## config.mk

```make
export PLATFORM = asap7
export DESIGN_NAME = dcache_refill_flat
export DESIGN_NICKNAME = d
export VERILOG_FILES = /design/src/rtl/dcache_refill_pkg.sv /design/src/rtl/dcache_refill_if.sv /design/src/rtl/dcache_refill_timeout.sv /design/src/rtl/dcache_refill.sv /design/src/flat_wrapper.sv
export SDC_FILE = /design/constraint.sdc
export NUM_CORES = 1
export LEC_CHECK = 0
export ABC_AREA = 1
export BUFFER_PORTS_ARGS = -buffer_cell BUFx2_ASAP7_75t_R
export CORE_MARGIN = 1.5
export CORE_UTILIZATION = 50
export CORNER = TC
export CTS_BUF_LIST = BUFx16f_ASAP7_75t_R
export DETAILED_ROUTE_END_ITERATION = 12
export PLACE_DENSITY = 0.9
export SLEW_MARGIN = 20
export SYNTH_ARGS = -nofsm -noshare
export SYNTH_HDL_FRONTEND = slang
export SYNTH_SLANG_ARGS = --single-unit
```

## constraint.sdc

```tcl
# times in ps, capacitances in fF
create_clock -name CLK -period 380 [get_ports CLK]
set_input_delay 19 -clock CLK [delete_from_list [all_inputs] [get_ports CLK]]
set_output_delay 19 -clock CLK [all_outputs]
set_load 2 [all_outputs]
```

## src/rtl/dcache_refill_pkg.sv

```systemverilog
// rtl/dcache_refill_pkg.sv - shared refill types, block geometry and address field positions
package dcache_pkg;

  localparam int BLOCK_W         = 64;
  localparam int WORD_W          = 32;
  localparam int WORDS_PER_BLOCK = 2;
  localparam int OFFSET_BIT      = 2;
  localparam int SET_LSB         = 3;
  localparam int SET_W           = 7;
  localparam int TAG_LSB         = SET_LSB + SET_W;

  typedef enum logic [1:0] {
    ST_IDLE    = 2'd0,
    ST_FETCH_A = 2'd1,
    ST_FETCH_B = 2'd2,
    ST_DONE    = 2'd3
  } refill_state_e;

  // Offset 0 lives in the upper half of the block, offset 1 in the lower half.
  function automatic logic [BLOCK_W-1:0] merge_word(input logic [BLOCK_W-1:0] blk,
                                                    input logic              off,
                                                    input logic [WORD_W-1:0] word);
    merge_word = blk;
    if (off) merge_word[WORD_W-1:0] = word;
    else     merge_word[BLOCK_W-1:WORD_W] = word;
  endfunction

endpackage

```

## src/rtl/dcache_refill_if.sv

```systemverilog
// rtl/dcache_refill_if.sv - cache-side and memory-side signals of the refill controller
interface dcache_refill_if #(
  parameter int ADDR_W = 32
);
  import dcache_pkg::*;

  logic                miss_req;
  logic [ADDR_W-1:0]   miss_addr;
  logic                miss_ready;
  logic [BLOCK_W-1:0]  datain;
  logic                dready;
  logic                refill_err;
  logic                mem_req;
  logic [ADDR_W-1:0]   mem_addr;
  logic                mem_ack;
  logic [WORD_W-1:0]   mem_rdata;

  modport master (
    output miss_req, miss_addr, mem_ack, mem_rdata,
    input  miss_ready, datain, dready, refill_err, mem_req, mem_addr
  );

  modport slave (
    input  miss_req, miss_addr, mem_ack, mem_rdata,
    output miss_ready, datain, dready, refill_err, mem_req, mem_addr
  );

endinterface

```

## src/rtl/dcache_refill_timeout.sv

```systemverilog
// rtl/dcache_refill_timeout.sv - per-word wait counter flagging expiry at TIMEOUT_CYC
module refill_timeout #(
  parameter int TIMEOUT_CYC = 255
) (
  input  logic CLK,
  input  logic reset,
  input  logic i_clr,
  input  logic i_en,
  output logic o_expire
);

  logic [15:0] r_cnt;

  // count cycles spent waiting for an ack; clear has priority over enable
  always_ff @(posedge CLK) begin
    if (reset || i_clr) r_cnt <= '0;
    else if (i_en)      r_cnt <= r_cnt + 16'd1;
  end

  // flags the waiting cycle whose increment would bring the count to TIMEOUT_CYC,
  // so mem_req is held for exactly TIMEOUT_CYC cycles before the abort
  assign o_expire = i_en && (r_cnt == 16'(TIMEOUT_CYC - 1));

endmodule

```

## src/rtl/dcache_refill.sv

```systemverilog
// rtl/dcache_refill.sv - data-cache miss refill controller; define DCACHE_REFILL_CWF_EN for critical-word-first
module dcache_refill #(
  parameter int TIMEOUT_CYC = 255,
  parameter int ADDR_W      = 32
) (
  input logic           CLK,
  input logic           reset,
  dcache_refill_if.slave bus
);
  import dcache_pkg::*;

`ifdef DCACHE_REFILL_CWF_EN
  localparam logic CWF = 1'b1;
`else
  localparam logic CWF = 1'b0;
`endif

  refill_state_e             r_state;
  refill_state_e             w_next;
  logic [ADDR_W-1:OFFSET_BIT+1] r_blk;
  logic                      r_wsel;
  logic [BLOCK_W-1:0]        r_datain;
  logic                      r_err;
  logic                      w_err_set;
  logic                      w_accept;
  logic                      w_store;
  logic                      w_fetch;
  logic                      w_off;
  logic                      w_clr;
  logic                      w_en;
  logic                      w_expire;
  logic                      w_unused;

  assign w_fetch  = (r_state == ST_FETCH_A) || (r_state == ST_FETCH_B);
  // FETCH_A takes the critical word when CWF is on, otherwise offset 0
  assign w_off    = (r_state == ST_FETCH_B) ^ (CWF & r_wsel);
  assign w_en     = w_fetch && !bus.mem_ack;
  // counter restarts whenever a fetch state is (re)entered or we are not fetching
  assign w_clr    = !w_fetch || (w_next != r_state);
  assign w_unused = &{1'b0, bus.miss_addr[OFFSET_BIT-1:0]};

  refill_timeout #(.TIMEOUT_CYC(TIMEOUT_CYC)) u_timeout (
    .CLK      (CLK),
    .reset    (reset),
    .i_clr    (w_clr),
    .i_en     (w_en),
    .o_expire (w_expire)
  );

  // next-state and strobe decode
  always_comb begin
    w_next    = r_state;
    w_accept  = 1'b0;
    w_store   = 1'b0;
    w_err_set = 1'b0;
    case (r_state)
      ST_IDLE: begin
        if (bus.miss_req) begin
          w_next   = ST_FETCH_A;
          w_accept = 1'b1;
        end
      end
      ST_FETCH_A: begin
        if (bus.mem_ack) begin
          w_next  = ST_FETCH_B;
          w_store = 1'b1;
        end else if (w_expire) begin
          w_next    = ST_IDLE;
          w_err_set = 1'b1;
        end
      end
      ST_FETCH_B: begin
        if (bus.mem_ack) begin
          w_next  = ST_DONE;
          w_store = 1'b1;
        end else if (w_expire) begin
          w_next    = ST_IDLE;
          w_err_set = 1'b1;
        end
      end
      ST_DONE: w_next = ST_IDLE;
      default: w_next = ST_IDLE;
    endcase
  end

  // state register
  always_ff @(posedge CLK) begin
    if (reset) r_state <= ST_IDLE;
    else       r_state <= w_next;
  end

  // latch block address and critical-word select when a miss is accepted
  always_ff @(posedge CLK) begin
    if (reset) begin
      r_blk  <= '0;
      r_wsel <= 1'b0;
    end else if (w_accept) begin
      r_blk  <= bus.miss_addr[ADDR_W-1:OFFSET_BIT+1];
      r_wsel <= bus.miss_addr[OFFSET_BIT];
    end
  end

  // place each returned word into its slot of the block
  always_ff @(posedge CLK) begin
    if (reset)        r_datain <= '0;
    else if (w_store) r_datain <= merge_word(r_datain, w_off, bus.mem_rdata);
  end

  // one-cycle abort pulse, raised in the first IDLE cycle after a timeout
  always_ff @(posedge CLK) begin
    if (reset) r_err <= 1'b0;
    else       r_err <= w_err_set;
  end

  assign bus.miss_ready = (r_state == ST_IDLE);
  assign bus.dready     = (r_state == ST_DONE);
  assign bus.refill_err = r_err;
  assign bus.mem_req    = w_fetch;
  assign bus.mem_addr   = {r_blk, w_off, {OFFSET_BIT{1'b0}}};
  assign bus.datain     = r_datain;

endmodule

```

## src/flat_wrapper.sv

```systemverilog
// flat-port wrapper written by rule: the top's interface ports become plain ports
module dcache_refill_flat import dcache_pkg::*;
#(
  parameter int TIMEOUT_CYC = 255,
  parameter int ADDR_W      = 32
)
  (CLK, reset, bus_miss_req, bus_miss_addr, bus_mem_ack, bus_mem_rdata, bus_miss_ready, bus_datain, bus_dready, bus_refill_err, bus_mem_req, bus_mem_addr);
  dcache_refill_if #(.ADDR_W(ADDR_W)) bus_i ();
  input logic CLK;
  input logic reset;
  input wire logic [$bits(bus_i.miss_req)-1:0] bus_miss_req;
  input wire logic [$bits(bus_i.miss_addr)-1:0] bus_miss_addr;
  input wire logic [$bits(bus_i.mem_ack)-1:0] bus_mem_ack;
  input wire logic [$bits(bus_i.mem_rdata)-1:0] bus_mem_rdata;
  output wire logic [$bits(bus_i.miss_ready)-1:0] bus_miss_ready;
  output wire logic [$bits(bus_i.datain)-1:0] bus_datain;
  output wire logic [$bits(bus_i.dready)-1:0] bus_dready;
  output wire logic [$bits(bus_i.refill_err)-1:0] bus_refill_err;
  output wire logic [$bits(bus_i.mem_req)-1:0] bus_mem_req;
  output wire logic [$bits(bus_i.mem_addr)-1:0] bus_mem_addr;
  assign bus_i.miss_req = bus_miss_req;
  assign bus_i.miss_addr = bus_miss_addr;
  assign bus_i.mem_ack = bus_mem_ack;
  assign bus_i.mem_rdata = bus_mem_rdata;
  assign bus_miss_ready = bus_i.miss_ready;
  assign bus_datain = bus_i.datain;
  assign bus_dready = bus_i.dready;
  assign bus_refill_err = bus_i.refill_err;
  assign bus_mem_req = bus_i.mem_req;
  assign bus_mem_addr = bus_i.mem_addr;
  dcache_refill #(.TIMEOUT_CYC(TIMEOUT_CYC), .ADDR_W(ADDR_W)) u_core (.CLK(CLK), .reset(reset), .bus(bus_i));
endmodule
```

Word level (Yosys, flattened, before mapping)
Cells that the tools add are included.
{"block": "op_classes", "add_sub_neg": 1, "n_eq_ne": 5, "muxes": 10, "bitwise_logic": 2, "reduce_logical": 12}
{"operator": "$add A16 B1 Y16 const B", "count": 1}
{"operator": "$eq A16 B8 Y1 const B", "count": 1}
{"operator": "$mux W2", "count": 4}
{"operator": "$pmux W2 S4", "count": 1}
{"operator": "$mux W1", "count": 5}
{"operator": "$eq A2 B2 Y1 const B", "count": 2}
{"operator": "$reduce_and A2 Y1", "count": 2}
{"operator": "$logic_or A1 B1 Y1", "count": 3}
{"operator": "$reduce_or A3 Y1", "count": 1}
{"operator": "$eq A2 B1 Y1 const B", "count": 1}
{"operator": "$logic_and A1 B1 Y1", "count": 2}
{"operator": "$logic_not A1 Y1", "count": 2}
{"operator": "$logic_not A2 Y1", "count": 1}
{"operator": "$ne A2 B2 Y1", "count": 1}
{"operator": "$not A1 Y1", "count": 2}
{"operator": "$reduce_or A2 Y1", "count": 1}
{"block": "word_totals", "ff_bits": 112, "inputBits": 68, "out_inout_bits": 100, "wordCells": 36}

Longest topological paths before layout
Gate-level depths: netlist of the first run.
{"block": "logic_depth", "word_depth": 10, "depth_mapped": 9, "mapped_depth_nobuf": 8}

Hierarchy
A second synthesis of the first run with hierarchy kept.
{"block": "unflattened", "hier_cells": 658, "area_unflattened_um2": 86.095}
{"mod": "dcache_refill", "instances": 1, "cells_each": 541, "area_each_um2": 70.975, "seq_area_each_um2": 27.994}
{"mod": "refill_timeout", "instances": 1, "cells_each": 117, "area_each_um2": 15.119, "seq_area_each_um2": 4.666}

Least setup slack after synthesis of the first run
Ideal clock, no wire load.
{"block": "synth_path", "path_type": "register to register", "start": "register u_core.r_state[1]", "end": "register u_core.u_timeout.r_cnt[12]", "arrival_ps": 250.0, "t_required_ps": 359.2, "setup_slack_ps": 109.2, "stages_incl_launch_ff": 9, "path_buffers": 1, "period_less_slack_ps": 270.8, "path_cell_list": "DFFHQNx1 > INVx2 > NAND2x2 > NOR2x2 > NOR2x2 > AND2x4 > OAI21x1 > BUFx12f > AOI21x1"}
{"block": "synth_via", "elab_chain_len": 10, "word_cells_on_any_way": 16, "classes_between": "eq/ne: 4; mux: 5; reduce/logical: 7"}
{"item": "from (decl)", "line_no": "dcache_refill.sv:18", "source": "refill_state_e r_state;"}
{"item": "from (signal assigned)", "line_no": "dcache_refill.sv:89", "source": "else r_state <= w_next;"}
{"item": "$eq A2 B1 Y1 / $eq A2 B2 Y1 (equally long branches)", "line_no": "dcache_refill.sv:34, dcache_refill.sv:56"}
{"item": "$logic_or A1 B1 Y1", "line_no": "dcache_refill.sv:34", "source": "assign w_fetch = (r_state == ST_FETCH_A) || (r_state == ST_FETCH_B);"}
{"item": "$logic_and A1 B1 Y1", "line_no": "dcache_refill.sv:37", "source": "assign w_en = w_fetch && !bus.mem_ack;"}
{"item": "$logic_and A1 B1 Y1", "line_no": "dcache_refill_timeout.sv:22", "source": "assign o_expire = i_en && (r_cnt == 16'(TIMEOUT_CYC - 1));"}
{"item": "$mux W2", "line_no": "dcache_refill.sv:67, dcache_refill.sv:76"}
{"item": "$mux W2 (on tied branches)", "line_no": "dcache_refill.sv:73, dcache_refill.sv:64"}
{"item": "$pmux W2 S4", "line_no": "dcache_refill.sv:56", "source": "case (r_state)"}
{"item": "$ne A2 B2 Y1", "line_no": "dcache_refill.sv:39", "source": "assign w_clr = !w_fetch || (w_next != r_state);"}
{"item": "$logic_or A1 B1 Y1", "line_no": "dcache_refill.sv:39"}
{"item": "$logic_or A1 B1 Y1", "line_no": "dcache_refill_timeout.sv:16", "source": "if (reset || i_clr) r_cnt <= '0;"}
{"item": "to (signal assigned)", "line_no": "dcache_refill_timeout.sv:17", "source": "else if (i_en) r_cnt <= r_cnt + 16'd1;"}
{"item": "to (decl)", "line_no": "dcache_refill_timeout.sv:12", "source": "logic [15:0] r_cnt;"}
Parallel ways exist; a longest one is shown, timed or not.
A chain may end at the register's enable or synchronous reset.

Worst setup path in the final report of the first run
{"block": "layout_path", "start": "register u_core.r_state[0]", "end": "output port bus_mem_req"}
{"block": "layout_via", "elab_chain_len": 2, "word_cells_on_any_way": 3, "classes_between": "eq/ne: 2; reduce/logical: 1"}
{"item": "$eq A2 B1 Y1 / $eq A2 B2 Y1 (equally long branches)", "line_no": "dcache_refill.sv:34"}
{"item": "$logic_or A1 B1 Y1 (*)", "line_no": "dcache_refill.sv:34"}
{"item": "to (decl)", "line_no": "flat_wrapper.sv:19", "source": "output wire logic [$bits(bus_i.mem_req)-1:0] bus_mem_req;"}
Mark *: on every way between the ends. The rest lies on a longest branch, timed or not.

==> flow_summary_export.csv, run 1 <==
group,metric,value,unit
cts,root_buffer,"BUFx16f",
detailed_routing,first_pass_iters,3,
yosys,synth_top_area_share,46.6,%
grt,grt_pass1_wl,2630,um
floorplanning,rows,43,
detailed_routing,routed_via_density,6.59,
placement,dp_hpwl,1170,um
cts,cts_setup_buffers,0,
detailed_routing,wl_per_cell,1.99,um
grt,grt.total_usage,9.09,%
yosys,yosys-top-cells-area,"DFFHQNx1 (47%), OA21x2 (18%), INVx1 (6.9%), OA211x2 (5.3%), OR3x1 (4.2%)",
power_and_ir_drop,p_per_area,9860,nW/um^2
setup_path,required,361,ps
run,max_cap_viol_count,0,
timing,setup_viol,0,
grt,grt_pass1_vias,5227,
cells_and_area,final_layout_size_suffix_gt1_share,58.5,%
timing,rsz0062_at_grt,"no",
grt,overflow,0,
detailed_routing,drc,0,
timing,fin_crit_sh,82.1,%
yosys,synthDistinctLibCells,28,
detailed_routing,drt_wl_total,1670,um
cts,worstSkewPairLatency,49,ps
timing,finalHoldViolCount,0,
yosys,synth_ff_type,"DFFHQNx1",
run_status,run_status,"finished clean",
floorplanning,core_area,137,sq um
min_path,min_path_type,"input pin to flip-flop",
cells_and_area,final_nets,818,
setup_path,path_max_fanout,34,
yosys,yosys-top-cells-count,"OA21x2 (123), DFFHQNx1 (112), INVx1 (111)",
yosys,yosysWarnings,1,
floorplanning,top_level_ports,168,
floorplanning,initial_utilization,51.3,%
yosys,async_reset_ff_share,0,%
floorplanning,chipHeight,14.8,um
yosys,syn_area,70.1,sq um
cts,h-tree-depth,3,
detailed_routing,ant_nets,0,
floorplanning,die-area,220,sq um
detailed_routing,drt_iter0_drc,106,
timing,slew_headroom,67.3,%
cells_and_area,diodes,0,
setup_path,crit_type,"flip-flop to primary output",
cts,cts_resized,0,
timing,fin_worst_skew,3.85,ps
timing,tightest_slew,105,ps
power_and_ir_drop,ir_worst_vdd,4.76,mV
yosys,yosysSeqAreaShare,46.6,%
timing,period_minus_slack,312,ps
yosys,synth.most_common_cell,"OA21x2",
power_and_ir_drop,p_leak,88.7,nW
grt,grt_max_degree,73,
yosys,synthCells,541,
yosys,ys_seq_elements,112,
setup_path,cp-start-kind,"flip-flop",
cells_and_area,syn_to_final_growth,29.5,%
cts,cts_tree,"built",
cells_and_area,utilization,66.4,%
cts,clk_pin_slew,14,ps
detailed_routing,vias,5544,
cts,clock-sinks,112,
cts,cts_made_buffers,9,
setup_path,cp-end-kind,"primary output",
placement,gp_congestion,0.546,
yosys,synth_top_area_cell,"DFFHQNx1",
placement,io_buffers,162,
timing,fmax,3210,MHz
setup_path,cp.arrival,293,ps
cts,clockBufferDepth,2,
floorplanning,fp.dieW,14.8,um
timing,finalSetupTns,0,ps
timing,finalMaxSlewViolations,0,
yosys,syn-mean-instance-area,0.129,sq um
worst max-delay path, cell delays in order, from the launching register on:
cell	delay, ps
DFFHQNx1	84
INVx2	19
NAND2x2	15
BUFx3	50
AND2x2	40
INVx1	11
BUFx2	22
sequential cells by signal, summed over array words and instances, names as in the netlist:
signal                  cells
u_core.bus.datain          64
u_core.r_blk               29
u_core.u_timeout.r_cnt     16
u_core.r_state              2
u_core.bus.refill_err       1
repair_timing:
| action | in CTS | in global routing |
|---|---|---|
| hold buffers | 62 | 0 |
| hold endpoints to repair | 62 | 0 |
| setup endpoints to repair | 0 | 0 |
cell usage in the layout, fill, tap and decap left out:
master          n
BUFx2         224
OA21x2        123
DFFHQNx1      112
INVx1         110
OR3x1          34
OA211x2        32
NOR2x1         20
NOR2x2         11
NAND2x1        10
BUFx16f         9
BUFx3           8
INVx2           7
XOR2x2          7
AND2x2          5
OAI21x1         5
AOI21x1         5
NAND2x2         4
AND3x1          4
NAND3x1         4
OR2x2           3
AO21x1          3
AND2x4          2
TIELOx1         2
INVx5           2
INVx6           2
NOR3x1          1
AND4x1          1
AOI211x1        1
XNOR2x2         1
XOR2x1          1
CKINVDCx6p67    1
BUFx6f          1
path summary, 6_finish.rpt:
check,start,to,slack (ps),cells after the start
worst max-delay path,u_core.r_state[0]$_SDFF_PP0_,bus_mem_req,68,6
worst min-delay path,reset,u_core.r_state[1]$_SDFF_PP0_,3,3
worst max register to register,u_core.r_state[0]$_SDFF_PP0_,u_core.bus.datain[42]$_SDFFE_PP0P_,74,6
worst min register to register,u_core.u_timeout.r_cnt[5]$_SDFFE_PP0P_,u_core.u_timeout.r_cnt[5]$_SDFFE_PP0P_,66,2
kinds of logic (layout without fill, tap and decap cells):
family,count (synthesis),count (layout),synth area share (%)
buffers and inverters,151,364,11.4
AO/OA/AOI/OAI,169,169,25.5
flip-flops,112,112,46.6
XOR/XNOR,9,9,2.08
AND/OR/NAND/NOR,99,99,14.3
other,1,2,0.0624
report_power, final:
part	internal [mW]	switching (mW)	total, mW
logic	0.0867	0.0902	0.177
clock network	0.174	0.144	0.318
registers	0.390	0.00884	0.399
through the flow:
stage / instance area, sq um / power [mW] / setup WS [ps] / std cells / hold WS (ps)
final: 90.7 / 0.894 / 68.1 / 841 / 2.91
after global placement: 82.4 / 0.571 / 86.4 / 763 / 39.4
after floorplan: 70.1 / 0.526 / 109 / 542 / 15.5
after global routing: 90.7 / 0.914 / 53.8 / 841 / 1.34
after CTS: 90.7 / 0.896 / 61.1 / 841 / 1.77
after detailed placement: 82.4 / 0.574 / 83.6 / 763 / 38.7
routing by layer:
| layer | GRT usage [%] | wire length [um] |
|---|---|---|
| M3 | 18.3 | 799 |
| M2 | 18.9 | 598 |
| M6 | 0 | 0 |
| M5 | 4.39 | 102 |
| M7 | 0 | 0 |
| M4 | 2.76 | 172 |
cell type report:
type / instances / area (sq um)
tie: 2 / 0.0875
inverter: 115 / 5.10
timing repair buffer: 233 / 17.2
tap: 86 / 2.51
clock inverter: 7 / 0.904
multi-input combinational: 277 / 29.4
fill: 611 / 46.0
sequential: 112 / 32.7
clock buffer: 9 / 2.89
Note: power is estimated with default switching activity, not from simulation.
==> inputs of run 2 (changes only) <==
- clock period: 380 -> 319 ps (I/O delays scaled with it)
==> run 2 against run 1 <==
Compared with the run above: clock power increased by 44%; count of clock-buffer cells in the layout rose by 4; core utilization is 0.79 points higher; sequential share of layout area decreased by 0.42 points; non-clock buffer count increased by 3; register-to-register slack worse by 42 ps; critical path type is now flip-flop to flip-flop; critical endpoint is now u_core.u_timeout.r_cnt[9]$_SDFFE_PP0P_.
==> flow_summary_export.csv, run 2 (synthesized netlist as in run 1, its figures left out) <==
group,metric,value,unit
run_status,run_status,"finished clean",
timing,finalMaxSlewViolations,0,
cells_and_area,final_layout_size_suffix_gt1_share,58.7,%
power_and_ir_drop,p_per_area,12500,nW/um^2
detailed_routing,wl_per_cell,2.01,um
grt,grt_max_degree,38,
detailed_routing,drt_wl_total,1700,um
power_and_ir_drop,sw_frac_of_total,25.3,%
timing,slew_headroom,65.5,%
grt,grt_pass1_wl,2650,um
cells_and_area,syn_to_final_growth,31.0,%
timing,tightest_slew,110,ps
power_and_ir_drop,p_comb_share,18.6,%
placement,dp.cells,765,
cts,cts_made_buffers,9,
setup_path,path_max_fanout,7,
cts,clk_pin_slew,14,ps
cts,h-tree-depth,3,
timing,setup_viol,0,
cells_and_area,largest_register_ffs,64,
cells_and_area,diodes,0,
cts,clockBufferDepth,2,
setup_path,crit_type,"flip-flop to flip-flop",
floorplanning,chipHeight,14.8,um
placement,dp_hpwl,1190,um
detailed_routing,ant_nets,0,
floorplanning,rows,43,
min_path,min_to,"u_core.r_blk[18]$_SDFFE_PP0P_",
detailed_routing,routed_via_density,6.53,
power_and_ir_drop,total_power,1.15,mW
power_and_ir_drop,p_seq_share,41.5,%
timing,finalHoldViolCount,0,
floorplanning,core_area,137,sq um
setup_path,cp-start-kind,"flip-flop",
cts,root_buffer,"BUFx16f",
timing,fmax,3490,MHz
cells_and_area,final_nets,821,
cells_and_area,final_cell_mix,"BUFx2 (225), OA21x2 (123), DFFHQNx1 (112)",
timing,fin_worst_skew,4.05,ps
min_path,worstHoldStart,"bus_miss_addr[18]",
power_and_ir_drop,p_int,856,uW
detailed_routing,drt_iter0_drc,148,
placement,gp_congestion,0.552,
timing,finalSetupTns,0,ps
power_and_ir_drop,p_leak,90.8,nW
setup_path,r2r-start,"u_core.r_state[0]$_SDFF_PP0_",
cts,cts_tree,"built",
setup_path,required,353,ps
floorplanning,top_level_ports,168,
setup_path,reg2reg_to,"u_core.u_timeout.r_cnt[9]$_SDFFE_PP0P_",
power_and_ir_drop,switchingPower,290,uW
min_path,min_path_type,"input pin to flip-flop",
detailed_routing,drc,0,
setup_path,cp-end-kind,"flip-flop",
power_and_ir_drop,ir_worst_vdd,5.39,mV
timing,period_minus_slack,287,ps
grt,overflow,0,
floorplanning,die-area,220,sq um
timing,rsz0062_at_grt,"no",
floorplanning,fp.dieW,14.8,um
grt,grt_pass1_vias,5318,
grt,grt.total_usage,9.13,%
cts,cts_setup_buffers,0,
detailed_routing,vias,5512,
detailed_routing,first_pass_iters,4,
placement,io_buffers,162,
cts,worstSkewPairLatency,49,ps
timing,fin_crit_sh,89.8,%
min_path,hold_depth,3,
setup_path,reg2reg_slack,32,ps
floorplanning,initial_utilization,51.3,%
power_and_ir_drop,p_clk_share,39.9,%
setup_path,cp.arrival,321,ps
run,max_cap_viol_count,0,
cells_and_area,layout.cells.non_filler,844,
cts,clock-sinks,112,
setup_path,reg2regPathDepth,6,
cells_and_area,layout_commonest_cell,"BUFx2",
[run 2: changes by cell type in the layout (fill, tap and decap cells not counted), sizes merged]
cell / delta
INV: -3
BUF: +7
CKINVDC: -1
[run 2: final cells by class]
| class | count | area (sq um) |
|---|---|---|
| Timing Repair Buffer | 236 | 17.5 |
| Tap cell | 86 | 2.51 |
| Tie cell | 2 | 0.0875 |
| Clock buffer | 13 | 4.17 |
| Inverter | 115 | 5.10 |
| Clock inverter | 3 | 0.335 |
| Fill cell | 587 | 44.9 |
| Multi-Input combinational cell | 277 | 29.4 |
| Sequential cell | 112 | 32.7 |
[run 2: stage by stage]
step	worst slack [ps]	hold slack [ps]	utilization [%]	instance area (sq um)
floorplan	48.2	12.4	-	70.1
global placement	37.8	36.4	60.5	82.7
detailed placement	27.3	35.8	60.5	82.7
CTS	32.1	5.93	67.2	91.8
global route	20.6	4.78	67.2	91.8
finish	32.5	7.86	67.2	91.8
[run 2: routing by layer]
layer	up-vias	wire length (um)	track usage (%)	share of wire (%)
M1	2141	-	-	-
M2	2893	582	18.7	34
M3	372	861	19.1	51
M4	106	165	2.79	9.7
M5	0	92	3.80	5.4
M6	0	0	0	0
M7	-	0	0	0
[run 2: worst max-delay path by stage]
| stage | to | depth (start not counted) | startpoint |
|---|---|---|---|
| after global routing | u_core.u_timeout.r_cnt[14]$_SDFFE_PP0P_ | 6 | u_core.r_state[0]$_SDFF_PP0_ |
| final | u_core.u_timeout.r_cnt[9]$_SDFFE_PP0P_ | 6 | u_core.r_state[0]$_SDFF_PP0_ |
| after detailed placement | u_core.u_timeout.r_cnt[14]$_SDFFE_PP0P_ | 6 | u_core.r_state[0]$_SDFF_PP0_ |
| after global placement | u_core.u_timeout.r_cnt[14]$_SDFFE_PP0P_ | 6 | u_core.r_state[0]$_SDFF_PP0_ |
| after CTS | u_core.u_timeout.r_cnt[9]$_SDFFE_PP0P_ | 6 | u_core.r_state[0]$_SDFF_PP0_ |
| after floorplan | u_core.u_timeout.r_cnt[12]$_SDFFE_PP0P_ | 8 | u_core.r_state[1]$_SDFF_PP0_ |
[run 2: what timing repair did]
| action | in CTS | in global routing |
|---|---|---|
| endpoints found under the hold margin | 62 | 0 |
| hold buffers | 63 | 0 |
| setup endpoints to repair | 0 | 0 |
| resized for setup | 0 | 0 |
[run 2: power groups by stage]
| stage | Combinational (mW) | Clock, mW | Sequential [mW] |
|---|---|---|---|
| after floorplan | 0.142 | 0 | 0.485 |
| after global placement | 0.195 | 0 | 0.487 |
| after detailed placement | 0.199 | 0 | 0.487 |
| after CTS | 0.213 | 0.458 | 0.476 |
| after global routing | 0.222 | 0.471 | 0.476 |
| final | 0.213 | 0.457 | 0.475 |
[run 2: critical path, stage by stage (launching register included)]
cell and delay [ps]:
DFFHQNx1 81, NAND2x2 40, AOI21x1 41, NAND3x1 45, NOR2x1 20, XOR2x2 33, NOR2x2 10
==> inputs of run 3 (changes only) <==
- ABC_AREA: 1 -> not set
- PLACE_DENSITY: 0.9 -> 0.91
==> run 3 against run 2 <==
Compared with the run above: critical path depth is 1 lower; sequential power is 2% lower; first-iteration DRC count is 37% lower; worst setup slack worse by 10 ps; register-to-register slack worse by 4 ps; count of clock-buffer cells in the layout is 3 lower; die area is 2.6% lower; worst hold slack worse by 6.9 ps.
==> flow_summary_export.csv, run 3 <==
group,metric,value,unit
run_status,run_status,"finished clean",
yosys,synthXorXnorAreaFrac,1.91,%
power_and_ir_drop,sw_frac_of_total,25.3,%
timing,setup_viol,0,
cts,cts_made_buffers,9,
cts,cts_tree,"built",
cells_and_area,seqCellArea,32.7,sq um
floorplanning,die-area,214,sq um
floorplanning,fp.dieW,14.6,um
yosys,synth.most_common_cell,"DFFHQNx1",
yosys,yosys-top-cells-count,"DFFHQNx1 (112), INVx1 (101), OA211x2 (94)",
detailed_routing,drt_wl_total,1620,um
timing,fin_worst_skew,4.96,ps
power_and_ir_drop,p_per_area,11700,nW/um^2
power_and_ir_drop,switchingPower,259,uW
cts,root_buffer,"BUFx16f",
timing,fmax,3370,MHz
yosys,async_reset_ff_share,0,%
cells_and_area,syn_to_final_growth,29.1,%
cts,worstSkewPairLatency,50,ps
placement,io_buffers,162,
cts,h-tree-depth,3,
cts,clock-sinks,112,
floorplanning,chipHeight,14.6,um
timing,period_minus_slack,297,ps
cells_and_area,layout_commonest_cell,"BUFx2",
floorplanning,core_area,132,sq um
yosys,synth_top_area_share,48.2,%
detailed_routing,routed_via_density,6.85,
yosys,syn_area,67.8,sq um
grt,overflow,0,
setup_path,path_cells,"INVx1, NAND2x1, INVx1, BUFx3, BUFx2",
yosys,ys_seq_elements,112,
floorplanning,initial_utilization,51.5,%
power_and_ir_drop,total_power,1.03,mW
power_and_ir_drop,p_seq_share,45.3,%
detailed_routing,wl_per_cell,2.02,um
cells_and_area,final_nets,779,
placement,dp.cells,741,
cells_and_area,utilization,66.4,%
setup_path,path_max_fanout,33,
detailed_routing,ant_nets,0,
run,max_cap_viol_count,0,
setup_path,crit_top_cell,"INVx1",
cells_and_area,final_layout_size_suffix_gt1_share,50.3,%
placement,placed_area,80.6,sq um
floorplanning,top_level_ports,168,
setup_path,path_buf_inv,4,
setup_path,cp-start-kind,"flip-flop",
yosys,synthSimpleGateAreaFrac,12.4,%
setup_path,cp.arrival,281,ps
cells_and_area,multi_input_area,27.4,sq um
timing,fin_crit_sh,93.0,%
setup_path,crit_type,"flip-flop to primary output",
cells_and_area,layout.cells.non_filler,800,
yosys,synthDistinctLibCells,29,
yosys,syn-mean-instance-area,0.131,sq um
yosys,synth_fa_ha_area_share,0,%
min_path,min_path_type,"input pin to flip-flop",
detailed_routing,first_pass_iters,3,
yosys,synth_top_area_cell,"DFFHQNx1",
detailed_routing,vias,5483,
detailed_routing,drc,0,
timing,finalMaxSlewViolations,0,
grt,grt_pass1_wl,2470,um
timing,rsz0062_at_grt,"no",
grt,grt_max_degree,49,
cells_and_area,fin_area,87.5,sq um
placement,gp_congestion,0.564,
timing,finalSetupTns,0,ps
power_and_ir_drop,ir_worst_vdd,4.87,mV
power_and_ir_drop,p_leak,85.4,nW
setup_path,crit_family,"buffers and inverters",
grt,grt.total_usage,8.83,%
power_and_ir_drop,p_comb_share,16.9,%
cells_and_area,fillers,619,
setup_path,slowest_delay,70,ps
cells_and_area,diodes,0,
setup_path,cp_slowest_cell,"DFFHQNx1",
timing,tightest_slew,109,ps
timing,slew_headroom,66.0,%
floorplanning,rows,42,
setup_path,cp-end-kind,"primary output",
setup_path,required,303,ps
grt,grt_pass1_vias,5089,
yosys,synth_comb_area_leader,"compound AO/OA/AOI/OAI gates",
power_and_ir_drop,p_clk_share,37.8,%
detailed_routing,drt_iter0_drc,93,
yosys,yosys-top-cells-area,"DFFHQNx1 (48%), OA211x2 (16%), AO21x1 (8.4%), INVx1 (6.5%), NAND2x1 (5.0%)",
cts,clockBufferDepth,2,
cts,clk_pin_slew,15,ps
yosys,yosysWarnings,1,
yosys,synth_ff_type,"DFFHQNx1",
cells_and_area,largest_register_ffs,64,
yosys,synth_compound_area_share,26.2,%
cells_and_area,final_cell_mix,"BUFx2 (205), DFFHQNx1 (112), INVx1 (100)",
placement,dp_hpwl,1140,um
yosys,synthCells,518,
yosys,yosysSeqAreaShare,48.2,%
timing,finalHoldViolCount,0,
power_and_ir_drop,p_int,766,uW
## run 3: metrics by stage
stage | hold WS, ps | worst slack (ps)
after floorplan | 10.7 | 44.1
after global placement | 36.2 | 37.4
after detailed placement | 37.2 | 33.3
after CTS | 0.0680 | 25.0
after global routing | 0.0652 | 10.5
final | 0.939 | 22.3
## run 3: cells by family (layout without fill, tap and decap cells)
| family | after synthesis | count (layout) |
|---|---|---|
| AOI/OAI and AO/OA | 168 | 168 |
| buffers and inverters | 143 | 340 |
| xor gates and xnor gates | 8 | 8 |
| other | 1 | 2 |
| and+or+nand+nor | 86 | 86 |
| DFF | 112 | 112 |
## run 3: what timing repair did
| item | in CTS | in global routing |
|---|---|---|
| hold buffers | 35 | 8 |
| hold endpoints to repair | 34 | 11 |
| setup buffers | 0 | 0 |
| gates resized for setup | 0 | 0 |
## run 3: final timing paths
path / startpoint / to / slack [ps] / cells after the start
hold / removal: bus_mem_rdata[8] / u_core.bus.datain[8]$_SDFFE_PP0P_ / 0.9 / 2
hold reg to reg: u_core.u_timeout.r_cnt[0]$_SDFFE_PP0P_ / u_core.u_timeout.r_cnt[0]$_SDFFE_PP0P_ / 71 / 2
setup / recovery: u_core.r_state[1]$_SDFF_PP0_ / bus_mem_addr[2] / 22 / 5
setup reg to reg: u_core.r_state[1]$_SDFF_PP0_ / u_core.u_timeout.r_cnt[11]$_SDFFE_PP0P_ / 28 / 5
## run 3: routing by layer
metal  global-route usage (%)  routed length (um)  vias to the layer above
M7                          0                   0                        -
M3                       16.9                 756                      443
M4                       2.91                 184                       97
M2                       19.5                 578                     2838
M1                          -                   -                     2105
M6                          0                   0                        0
M5                       3.94                  95                        0
## run 3: power groups by stage
stage | clock network, mW | registers [mW] | logic (mW)
finish | 0.387 | 0.465 | 0.173
global route | 0.401 | 0.466 | 0.181
CTS | 0.391 | 0.465 | 0.171
detailed placement | 0 | 0.476 | 0.163
global placement | 0 | 0.476 | 0.160
floorplan | 0 | 0.475 | 0.113
## run 3: worst register-to-register path, stage by stage, from the launching register on
cell and delay (ps):
DFFHQNx1 69, XNOR2x1 43, OR3x1 56, OR4x1 52, XOR2x2 39, AND2x4 18
## run 3: final cells by class
class / count / share of cell area (%)
inverter: 101 / 5.07
clock inverter: 6 / 0.583
tie: 2 / 0.100
clock buffer: 10 / 3.67
timing repair buffer: 223 / 19.1
tap: 84 / 2.80
multi-input combinational: 262 / 31.4
sequential: 112 / 37.3
